==> src/rtl/day01_pkg.sv <==
// day01_pkg
// Purpose : shared definitions for the Day 1 puzzle-text parser.
//           The package holds the ASCII codes the parser reacts to,
//           the line-parsing state enumeration, and the default
//           datapath width.
// Ports   : none (package)
package day01_pkg;

    // Default width of the parsed value and of the accumulator
    localparam int DEFAULT_WIDTH = 64;

    // ASCII codes that drive the line grammar
    localparam logic [7:0] CH_PLUS  = 8'h2B;
    localparam logic [7:0] CH_MINUS = 8'h2D;
    localparam logic [7:0] CH_NL    = 8'h0A;
    localparam logic [7:0] CH_CR    = 8'h0D;
    localparam logic [7:0] CH_ZERO  = 8'h30;
    localparam logic [7:0] CH_NINE  = 8'h39;

    // Where we are inside the current text line
    typedef enum logic [1:0] {
        ST_LINE_START = 2'd0,   // nothing seen on this line yet
        ST_SIGNED     = 2'd1,   // a sign was seen, no digit yet
        ST_DIGITS     = 2'd2,   // at least one digit accumulated
        ST_SKIP       = 2'd3    // line is malformed, discard until newline
    } state_e;

endpackage

==> src/rtl/day01_parser_ascii_digit.sv <==
// ascii_digit
// Purpose : combinational classifier that tells whether a byte is an
//           ASCII decimal digit and returns its numeric value.
// Ports   : char_i     - input byte
//           is_digit_o - 1 when char_i is in '0'..'9'
//           value_o    - digit value 0..9 (only meaningful when is_digit_o)
module ascii_digit
    import day01_pkg::*;
(
    input  logic [7:0] char_i,
    output logic       is_digit_o,
    output logic [3:0] value_o
);

    // The digits occupy 0x30..0x39, so the low nibble already is the value
    assign is_digit_o = (char_i >= CH_ZERO) && (char_i <= CH_NINE);
    assign value_o    = char_i[3:0];

endmodule

==> src/rtl/day01_parser.sv <==
// day01_parser
// Purpose : parses a stream of ASCII lines of the form [+|-]digits\n
//           into signed two's-complement values, handing each one
//           downstream through a valid/ready output register.
//           Malformed lines are dropped and flagged by a sticky error.
// Ports   : clk, rst           - clock, synchronous active-high reset
//           in_valid/in_ready  - input byte handshake
//           in_data            - ASCII input byte
//           out_valid/out_ready- output value handshake
//           out_data           - parsed signed value (WIDTH bits)
//           out_count          - saturating count of values handed off
//           error              - sticky malformed-line flag
module day01_parser
    import day01_pkg::*;
#(
    parameter int WIDTH       = DEFAULT_WIDTH,
    parameter int COUNT_WIDTH = 16
) (
    input  logic                   clk,
    input  logic                   rst,
    input  logic                   in_valid,
    output logic                   in_ready,
    input  logic [7:0]             in_data,
    output logic                   out_valid,
    input  logic                   out_ready,
    output logic [WIDTH-1:0]       out_data,
    output logic [COUNT_WIDTH-1:0] out_count,
    output logic                   error
);

    state_e                   state_q;
    logic                     neg_q;
    logic [WIDTH-1:0]         acc_q;
    logic [WIDTH-1:0]         outData_q;
    logic                     outValid_q;
    logic [COUNT_WIDTH-1:0]   outCount_q;
    logic                     error_q;

    logic                     isDigit;
    logic [3:0]               digitVal;
    logic [WIDTH-1:0]         digitExt;
    logic [WIDTH-1:0]         accMac_d;
    logic [WIDTH-1:0]         signedAcc_d;
    logic                     inFire;
    logic                     outFire;
    logic                     isSign;
    logic                     isNewline;

    ascii_digit u_digit (
        .char_i     (in_data),
        .is_digit_o (isDigit),
        .value_o    (digitVal)
    );

    // A single output register with no bypass: while a value waits for the
    // downstream side, the input stalls.
    assign in_ready  = ~outValid_q;
    assign inFire    = in_valid & in_ready;
    assign outFire   = outValid_q & out_ready;

    assign isSign    = (in_data == CH_PLUS) || (in_data == CH_MINUS);
    assign isNewline = (in_data == CH_NL);

    // acc*10 + digit built from shifts; everything wraps modulo 2^WIDTH,
    // which is the intended overflow behaviour.
    assign digitExt    = {{(WIDTH-4){1'b0}}, digitVal};
    assign accMac_d    = (acc_q << 3) + (acc_q << 1) + digitExt;
    assign signedAcc_d = neg_q ? -acc_q : acc_q;

    assign out_valid = outValid_q;
    assign out_data  = outData_q;
    assign out_count = outCount_q;
    assign error     = error_q;

    // Line-parsing FSM plus the output register and its bookkeeping.
    // The output handshake is handled first; an input byte can only be
    // accepted when the output register is empty, so the two never try
    // to change outValid_q in the same cycle. Carriage returns are simply
    // ignored wherever they appear, and every return to ST_LINE_START
    // clears the sign and accumulator so the next line starts clean.
    always_ff @(posedge clk) begin
        if (rst) begin
            state_q    <= ST_LINE_START;
            neg_q      <= 1'b0;
            acc_q      <= '0;
            outData_q  <= '0;
            outValid_q <= 1'b0;
            outCount_q <= '0;
            error_q    <= 1'b0;
        end else begin
            if (outFire) begin
                outValid_q <= 1'b0;
                if (outCount_q != '1) begin
                    outCount_q <= outCount_q + COUNT_WIDTH'(1);
                end
            end

            if (inFire && (in_data != CH_CR)) begin
                case (state_q)
                    ST_LINE_START: begin
                        if (isSign) begin
                            state_q <= ST_SIGNED;
                            neg_q   <= (in_data == CH_MINUS);
                        end else if (isDigit) begin
                            state_q <= ST_DIGITS;
                            acc_q   <= digitExt;
                        end else if (isNewline) begin
                            neg_q   <= 1'b0;
                            acc_q   <= '0;
                        end else begin
                            state_q <= ST_SKIP;
                            error_q <= 1'b1;
                        end
                    end
                    ST_SIGNED: begin
                        if (isDigit) begin
                            state_q <= ST_DIGITS;
                            acc_q   <= digitExt;
                        end else if (isNewline) begin
                            state_q <= ST_LINE_START;
                            neg_q   <= 1'b0;
                            acc_q   <= '0;
                            error_q <= 1'b1;
                        end else begin
                            state_q <= ST_SKIP;
                            error_q <= 1'b1;
                        end
                    end
                    ST_DIGITS: begin
                        if (isDigit) begin
                            acc_q      <= accMac_d;
                        end else if (isNewline) begin
                            state_q    <= ST_LINE_START;
                            neg_q      <= 1'b0;
                            acc_q      <= '0;
                            outData_q  <= signedAcc_d;
                            outValid_q <= 1'b1;
                        end else begin
                            state_q    <= ST_SKIP;
                            error_q    <= 1'b1;
                        end
                    end
                    ST_SKIP: begin
                        if (isNewline) begin
                            state_q <= ST_LINE_START;
                            neg_q   <= 1'b0;
                            acc_q   <= '0;
                        end
                    end
                    default: begin
                        state_q <= ST_LINE_START;
                    end
                endcase
            end
        end
    end

endmodule

==> config.mk <==
export PLATFORM = asap7
export DESIGN_NAME = day01_parser
export DESIGN_NICKNAME = d
export VERILOG_FILES = /design/src/rtl/day01_pkg.sv /design/src/rtl/day01_parser_ascii_digit.sv /design/src/rtl/day01_parser.sv
export SDC_FILE = /design/constraint.sdc
export NUM_CORES = 1
export LEC_CHECK = 0
export BUFFER_PORTS_ARGS = -buffer_cell BUFx2_ASAP7_75t_R
export CAP_MARGIN = 20
export CORE_UTILIZATION = 45
export CORNER = TC
export CTS_BUF_LIST = BUFx4_ASAP7_75t_R
export DETAILED_ROUTE_END_ITERATION = 12
export PLACE_DENSITY = 0.7
export RECOVER_POWER = 50
export SLEW_MARGIN = 20
export SYNTH_ARGS = -nofsm -noshare
export SYNTH_HDL_FRONTEND = slang
export SYNTH_SLANG_ARGS = --single-unit
==> constraint.sdc <==
# times in ps, capacitances in fF
create_clock -name clk -period 560 [get_ports clk]
set_input_delay 112 -clock clk [delete_from_list [all_inputs] [get_ports clk]]
set_output_delay 112 -clock clk [all_outputs]
set_load 10 [all_outputs]
==> reports/results.ini, run 1 <==
[logic_synthesis]
syn_inst = 2309
ys_ff_latch = 149
ys_warn_count = 1
synthArstFlopShare = 0
synth.most_common_cell = INVx1
yosysTopAreaCell = DFFHQNx1
yosys-top-cells-count = INVx1, AND2x2, AO21x1
synth_nets = 2324
yosys.area.top_type_share = 0.1674
synthFlopType = DFFHQNx1
ys_seq_area_frac = 0.1674
netlist_area_sq_um = 259.5
syn_avg_cell_area_sq_um = 0.1124
synth.distinct_cells = 51
synth.area.top_cells = DFFHQNx1, XNOR2x2, AND2x2

[finish]
fill_cells = 2932
drive_above_1_share = 0.4312
utilization = 0.4807
nets = 2372
n_antenna_cell = 0
areaGrowthSynthToFinish_pct = 5.529

[timing]
drv_slew = 0
rsz0062_at_grt = yes
relSlewSlack = 0.4706
post-route-period-util = 0.9824
worst_pin_slew_ps = 169.4
fmax_mhz = 1818
fin_crit_ps = 550.1
setup_viol = 0
finalHoldViolCount = 0
finClkSkew_ps = 12.04

[worst_setup_path]
cp-startpoint = acc_q[2]
critPathCapture = acc_q[56]
cp.arrival_ps = 634
cp_common_cell = OA211x2
crit_cells = 13
crit_required_ps = 644
crit_path_max_incr_delay_ps = 75
crit_buf_inv = 1
crit_path_end_kind = register
reg2reg_depth = 13
worstPathMaxFanout = 5
startpoint_type = register
r2r-end = acc_q[56]
path_delay_family = compound AO/OA/AOI/OAI gates
r2r-start = acc_q[2]
crit_type = reg2reg
ff2ff_setup_slack_ps = 10
path_cells = FAx1, BUFx3, FAx1, OA33x2, AO211x2, AND4x1, AO211x2, OA211x2, OA211x2, OR4x1, OA211x2, XNOR2x1, OA211x2
cp_slowest_cell = DFFHQNx2

[power_and_ir_drop]
p_sw_frac = 0.3126
switchingPower_w = 0.0001829
clkPwrFrac = 0.397
leakage_nw = 325.7
vdd_drop_max_mv = 1.016
p_comb_frac = 0.066
power_w = 0.0005852
pwr-share-seq = 0.538
p_per_area_mw_per_mm2 = 2137
internal_power_w = 0.0004020

[global_routing]
grt_max_degree = 52
grt_pass1_vias = 18760
grt_use_total = 0.1175
grt.overflow.total = 0
grt_pass1_wl_um = 10130

[floorplanning]
ios = 95
core_area_sq_um = 569.7
rows = 88
start_util = 0.4555
fp.dieH_um = 26.01
die_width_um = 26.01
design.die.area_sq_um = 676.7

[drt]
ant_nets = 0
vias = 21270
vias_per_cell = 8.353
drt_pre_antenna_iters = 5
drc = 0
drt_wl_total_um = 6676
wl_per_cell_um = 2.622
drt_iter0_markers = 432

[clock_network]
cts-buffers-inserted = 17
hold_buffers = 0
cts_sinks = 149
htreeDepth = 4
cts_tree = done
insertion_delay_ps = 93
clkTransAtPathRegs_ps = 32
cts-root-buf = BUFx4
clockBufferDepth = 2

[place]
dp_hpwl_um = 5211
place.gp.congestion = 0.6188
numPortBuffers = 94

[run]
maxCapViolations = 0

[status]
outcome = completed

[min_path]
worst_hold_path_type = in2reg

cells in the final DEF (no fill, tap or decap), types with 4 or more instances in the layout:
master and n:
OAI22x1 55, OAI21x1 79, AO32x1 18, AO221x1 9, AOI22x1 8, MAJx2 32, BUFx4 17, OR4x1 24
BUFx3 97, OA22x2 9, OR2x2 119, XNOR2x2 151, INVx1 203, NOR3x1 7, OA211x2 88, AO21x1 178
AO211x2 6, OR3x1 140, OA31x2 5, AOI21x1 40, XNOR2x1 4, BUFx6f 11, AND5x1 11, AOI211x1 6
AND3x1 148, BUFx2 97, XOR2x2 75, CKINVDCx5p33 5, AO22x1 27, AND4x2 4, DFFHQNx1 147, OA21x2 99
AND4x1 50, AND2x2 182, NOR2x1 77, NAND2x1 105
registers in the layout, indices dropped and copies added, names as in the netlist:
register and cells:
acc_q 64, error 1, neg_q 1, out_count 16, out_data 64, out_valid 1
state_q 2
worst min path at each step:
stage | startpoint | end | cells past startpoint
after floorplan | out_count[15] | out_count[15] | 1
after global placement | out_count[15] | out_count[15] | 1
after detailed placement | out_count[15] | out_count[15] | 1
after CTS | out_ready | out_valid | 3
after global routing | out_ready | out_valid | 3
final | out_ready | out_valid | 3
power groups by stage:
| stage | registers, W | clock network, W | logic, W |
|---|---|---|---|
| global placement | 0.000329 | 0 | 0.0000372 |
| detailed placement | 0.000329 | 0 | 0.0000376 |
| global route | 0.000315 | 0.000246 | 0.0000398 |
| finish | 0.000315 | 0.000232 | 0.0000384 |
| CTS | 0.000315 | 0.000235 | 0.0000381 |
| floorplan | 0.000328 | 0 | 0.0000311 |
cell type report:
| cell class | instances | area (sq um) | area share |
|---|---|---|---|
| well taps | 176 | 5.132 | 0.01874 |
| multi-input cells | 1778 | 193.7 | 0.7072 |
| clock inverters | 15 | 3.528 | 0.01288 |
| inverters | 206 | 9.142 | 0.03338 |
| flip-flops and latches | 149 | 43.48 | 0.1588 |
| repair buffers | 205 | 17.16 | 0.06267 |
| clock buffers | 17 | 1.735 | 0.006336 |
what timing repair did:
action                     CTS  global route
resized for setup            0             1
setup buffers                2             3
pin swaps                    1             9
setup endpoints to repair    2             7
cell families after synthesis:
family,share of synthesized area
and+or+nand+nor,0.3058
AOI/OAI and AO/OA,0.2796
buffers and inverters,0.08625
xor gates and xnor gates,0.1424
DFF,0.1674
adders and majority gates,0.01854
worst min-delay path, delay by kind of cell:
family	cells	cell delay (ps)
AOI/OAI and AO/OA	1	22
and+or+nand+nor	1	8
buffers and inverters	1	14
per-stage QoR:
| stage | instances | area (sq um) | hold slack (ps) | TNS (ps) | setup WS (ps) |
|---|---|---|---|---|---|
| floorplan | 2309 | 259.6 | 54.20 | -3.401 | -3.401 |
| global placement | 2509 | 268.2 | 56.79 | -418.7 | -48.81 |
| detailed placement | 2509 | 268.2 | 57.10 | -693.3 | -61.81 |
| CTS | 2543 | 273.7 | 43.21 | 0 | 5.512 |
| global route | 2546 | 273.8 | 38.30 | -8.993 | -5.600 |
| finish | 2546 | 273.8 | 49.42 | 0 | 9.873 |
per-layer routing:
layer	part of all wire	GRT usage	wire, um
M4	0.11	0.03379	764
M3	0.50	0.2400	3309
M6	0.00045	0	3
M2	0.37	0.2700	2443
M7	0	0	0
M5	0.023	0.02524	155
(Power assumes the default switching activity.)
==> inputs of run 2 (changes only) <==
--- a/config.mk
+++ b/config.mk
@@ -12,7 +12,7 @@
 export CTS_BUF_LIST = BUFx4_ASAP7_75t_R
 export DETAILED_ROUTE_END_ITERATION = 12
 export PLACE_DENSITY = 0.7
-export RECOVER_POWER = 50
+export RECOVER_POWER = 25
 export SLEW_MARGIN = 20
 export SYNTH_ARGS = -nofsm -noshare
 export SYNTH_HDL_FRONTEND = slang
==> reports/results.ini, run 2 (synthesis gave the netlist of run 1 again) <==
[power_and_ir_drop]
vdd_drop_max_mv = 1.016
internal_power_w = 0.0004020
p_comb_frac = 0.066
pwr-share-seq = 0.538
p_per_area_mw_per_mm2 = 2137
power_w = 0.0005852
switchingPower_w = 0.0001829
p_sw_frac = 0.3126
clkPwrFrac = 0.397
leakage_nw = 325.8

[timing]
relSlewSlack = 0.4706
worst_pin_slew_ps = 169.4
rsz0062_at_grt = yes
setup_viol = 0
whs_ps = 49.42
fin_crit_ps = 550.1
drv_slew = 0
finalHoldViolCount = 0
finClkSkew_ps = 12.04
fmax_mhz = 1818
post-route-period-util = 0.9824

[finish]
mostFrequentLayoutCells = INVx1, AND2x2, AO21x1
n_antenna_cell = 0
areaGrowthSynthToFinish_pct = 5.534
layout_commonest_cell = INVx1
nets = 2372
fill_cells = 2931
drive_above_1_share = 0.4312
fin_cells = 2546
final_area_sq_um = 273.9
utilization = 0.4807

[global_routing]
grt_pass1_vias = 18760
grt_max_degree = 52
grt.overflow.total = 0
grt_pass1_wl_um = 10130
grt_use_total = 0.1175

[place]
dp_hpwl_um = 5211
place_area_sq_um = 268.2
dp.cells = 2509
place.gp.congestion = 0.6188
numPortBuffers = 94

[drt]
drt_iter0_markers = 432
wl_per_cell_um = 2.622
wl_m2_um = 2443
drc = 0
vias_per_cell = 8.354
vias = 21270
ant_nets = 0
drt_wl_total_um = 6676
drt_pre_antenna_iters = 5
dr_wl_m3_um = 3309
wl_m4_um = 764

[floorplanning]
ios = 95
core_area_sq_um = 569.7
design.die.area_sq_um = 676.7
fp.dieH_um = 26.01
die_width_um = 26.01
rows = 88
start_util = 0.4555

[clock_network]
cts_tree = done
cts-buffers-inserted = 17
cts-root-buf = BUFx4
htreeDepth = 4
cts_sinks = 149
insertion_delay_ps = 93
clkTransAtPathRegs_ps = 32
clockBufferDepth = 2

[worst_setup_path]
crit_required_ps = 644
startpoint_type = register
path_cells = FAx1, BUFx3, FAx1, OA33x2, AO211x2, AND4x1, AO211x2, OA211x2, OA211x2, OR4x1, OA211x2, XNOR2x1, OA211x2
cp.arrival_ps = 634
crit_path_end_kind = register
cp_slowest_cell = DFFHQNx2
path_delay_family = compound AO/OA/AOI/OAI gates
crit_type = reg2reg
cp_common_cell = OA211x2
worstPathMaxFanout = 5
crit_buf_inv = 1
crit_path_max_incr_delay_ps = 75

[min_path]
worst_hold_path_type = in2reg

[run]
maxCapViolations = 0

[status]
outcome = completed

## run 2: final timing paths
path / startpoint / to / slack, ps / cells after the start
worst max-delay path: acc_q[2] / acc_q[56] / 10 / 13
worst min-delay path: out_ready / out_valid / 49 / 3
worst max register to register: acc_q[2] / acc_q[56] / 10 / 13
worst min register to register: out_count[15] / out_count[15] / 57 / 1
## run 2: layout make-up
type                    instances  area (sq um)  share of cell area
clock inverters                15         3.528             0.01288
well taps                     176         5.132             0.01874
repair buffers                205         17.18             0.06272
clock buffers                  17         1.735            0.006336
inverters                     206         9.142             0.03338
multi-input cells            1778         193.7              0.7072
flip-flops and latches        149         43.48              0.1588
## run 2: per-stage QoR
| stage | TNS, ps | worst slack (ps) |
|---|---|---|
| 3_3_place_gp | -418.7 | -48.81 |
| 5_1_grt | -8.993 | -5.600 |
| 2_1_floorplan | -3.401 | -3.401 |
| 3_5_place_dp | -693.3 | -61.81 |
| 4_1_cts | 0 | 5.512 |
| 6_report | 0 | 9.872 |
## run 2: what timing repair did
action / 4_1_cts / 5_1_grt
pin swaps: 1 / 9
setup buffers: 2 / 3
setup endpoints to repair: 2 / 7
hold buffers: 0 / 0
resized for setup: 0 / 1
## run 2: metal layers
layer | global-route usage | part of all wire
M6 | 0 | 0.00045
M2 | 0.2700 | 0.37
M7 | 0 | 0
M4 | 0.03379 | 0.11
M3 | 0.2400 | 0.50
M5 | 0.02524 | 0.023
## run 2: tightest hold or removal path: cells and delay by family
kind	cells	cell delay (ps)
AOI/OAI and AO/OA	1	22
buffers and inverters	1	14
and+or+nand+nor	1	8
## run 2: power by group through the flow
stage	Clock (W)	Sequential, W	Combinational (W)
2_1_floorplan	0	0.000328	0.0000311
3_3_place_gp	0	0.000329	0.0000372
3_5_place_dp	0	0.000329	0.0000376
4_1_cts	0.000235	0.000315	0.0000381
5_1_grt	0.000246	0.000315	0.0000398
6_report	0.000232	0.000315	0.0000384
==> inputs of run 3 (changes only) <==
--- a/config.mk
+++ b/config.mk
@@ -11,7 +11,8 @@
 export CORNER = TC
 export CTS_BUF_LIST = BUFx4_ASAP7_75t_R
 export DETAILED_ROUTE_END_ITERATION = 12
-export PLACE_DENSITY = 0.7
+export MAX_ROUTING_LAYER = M5
+export PLACE_DENSITY_LB_ADDON = 0.2
 export RECOVER_POWER = 25
 export SLEW_MARGIN = 20
 export SYNTH_ARGS = -nofsm -noshare
==> constraint.sdc (replaced) <==
# times in ps, capacitances in fF
create_clock -name clk -period 560 [get_ports clk]
set_input_delay 112 -clock clk [delete_from_list [all_inputs] [get_ports clk]]
set_output_delay 112 -clock clk [all_outputs]
set_load 2 [all_outputs]
==> reports/results.ini, run 3 (synthesis gave the netlist of run 1 again) <==
[drt]
vias_per_cell = 8.352
drt_wl_total_um = 6929
wl_per_cell_um = 2.717
drt_pre_antenna_iters = 4
vias = 21300
drt_iter0_markers = 481
drc = 0
ant_nets = 0

[floorplanning]
rows = 88
ios = 95
fp.dieH_um = 26.01
design.die.area_sq_um = 676.7
start_util = 0.4555
die_width_um = 26.01
core_area_sq_um = 569.7

[worst_setup_path]
worstPathMaxFanout = 6
ff2ff_setup_slack_ps = 14
startpoint_type = register
crit_type = reg2reg
reg2reg_depth = 13
cp-startpoint = acc_q[4]
r2r-end = acc_q[48]
crit_required_ps = 636
critPathCapture = acc_q[48]
r2r-start = acc_q[4]
cp.arrival_ps = 622
crit_path_end_kind = register

[clock_network]
htreeDepth = 4
clkTransAtPathRegs_ps = 35
cts-buffers-inserted = 17
cts_tree = done
clockBufferDepth = 2
cts-root-buf = BUFx4
cts_sinks = 149
insertion_delay_ps = 90
hold_buffers = 0

[finish]
drive_above_1_share = 0.4322
utilization = 0.4824
nets = 2376
areaGrowthSynthToFinish_pct = 5.894
n_antenna_cell = 0
layout_commonest_cell = INVx1
mostFrequentLayoutCells = INVx1, AND2x2, AO21x1

[min_path]
worst_hold_path_type = in2reg

[power_and_ir_drop]
power_w = 0.0006069
vdd_drop_max_mv = 1.155
leakage_nw = 327.5
p_per_area_mw_per_mm2 = 2209

[timing]
drv_slew = 0
finalHoldViolCount = 0
fmax_mhz = 1832
post-route-period-util = 0.9747
finClkSkew_ps = 7.539
worst_pin_slew_ps = 217.2
relSlewSlack = 0.3211
setup_viol = 0
fin_crit_ps = 545.9
rsz0062_at_grt = no

[global_routing]
grt.overflow.total = 0
grt_max_degree = 71
grt_pass1_wl_um = 10390
grt_use_total = 0.1586
grt_pass1_vias = 18550

[run]
maxCapViolations = 0

[status]
outcome = completed

[place]
numPortBuffers = 94
dp_hpwl_um = 5373
place.gp.congestion = 0.6809

-- run 3: changes by cell type in the layout (fill, tap and decap cells not counted), moves of 2 or more --
cell | before | now
BUFx3 | 98 | 105
CKINVDCx9p33 | 0 | 2
BUFx2 | 96 | 94
INVx2 | 3 | 1
INVx5 | 0 | 3
CKINVDCx5p33 | 5 | 0
-- run 3: where the power goes --
group	switching (W)	internal [W]	leakage, nW
combinational	0.0000239	0.0000133	290
sequential	0.00000150	0.000313	32.7
clock	0.000173	0.0000818	5.14
total	0.000198	0.000408	328
-- run 3: final cells by class --
cell class                      instances  area (sq um)
Inverter                              206         9.156
Fill cell                            3084         294.9
Sequential cell                       149         43.48
Multi-Input combinational cell       1778         193.7
Timing Repair Buffer                  209         17.50
Clock inverter                         15         4.126
Clock buffer                           17         1.735
Tap cell                              176         5.132
-- run 3: worst min-delay path by stage --
| stage | from | endpoint | slack (ps) | cells after the start |
|---|---|---|---|---|
| 2_1_floorplan | out_count[15] | out_count[15] | 54 | 1 |
| 3_3_place_gp | acc_q[51] | acc_q[51] | 57 | 1 |
| 3_5_place_dp | acc_q[51] | acc_q[51] | 58 | 1 |
| 4_1_cts | out_ready | out_valid | 37 | 3 |
| 5_1_grt | out_ready | out_valid | 35 | 3 |
| 6_report | out_ready | out_valid | 47 | 3 |
-- run 3: repair_timing --
item,CTS,global route
setup buffers,0,1
setup endpoints to repair,0,7
gates resized for setup,0,1
-- run 3: layer usage --
layer	global-route usage	vias up	wire [um]
M1	-	8091	-
M2	0.2933	11870	2747
M3	0.2487	1222	3412
M4	0.02676	113	653
M5	0.02060	0	116
M6	-	0	0
M7	-	-	0
-- run 3: critical path: stages (launching register included) --
cell and delay, ps:
DFFHQNx1 82, INVx2 36, FAx1 66, BUFx3 33
AO211x2 26, AO211x2 27, AND4x1 22, AO211x2 26
OA211x2 41, OA211x2 43, OR4x1 46, OA21x2 29
XNOR2x2 28, OA211x2 25
-- run 3: metrics by stage --
stage	std cells	cell area, sq um	setup TNS (ps)	setup WS [ps]	hold WS [ps]
final	2550	274.8	0	14.15	46.84
after global routing	2550	274.8	0	1.164	34.74
after CTS	2549	274.7	0	0.1621	37.09
after detailed placement	2517	268.8	-623.5	-56.94	58.00
after global placement	2517	268.8	-425.2	-50.64	56.88
after floorplan	2309	259.6	-3.401	-3.401	54.20
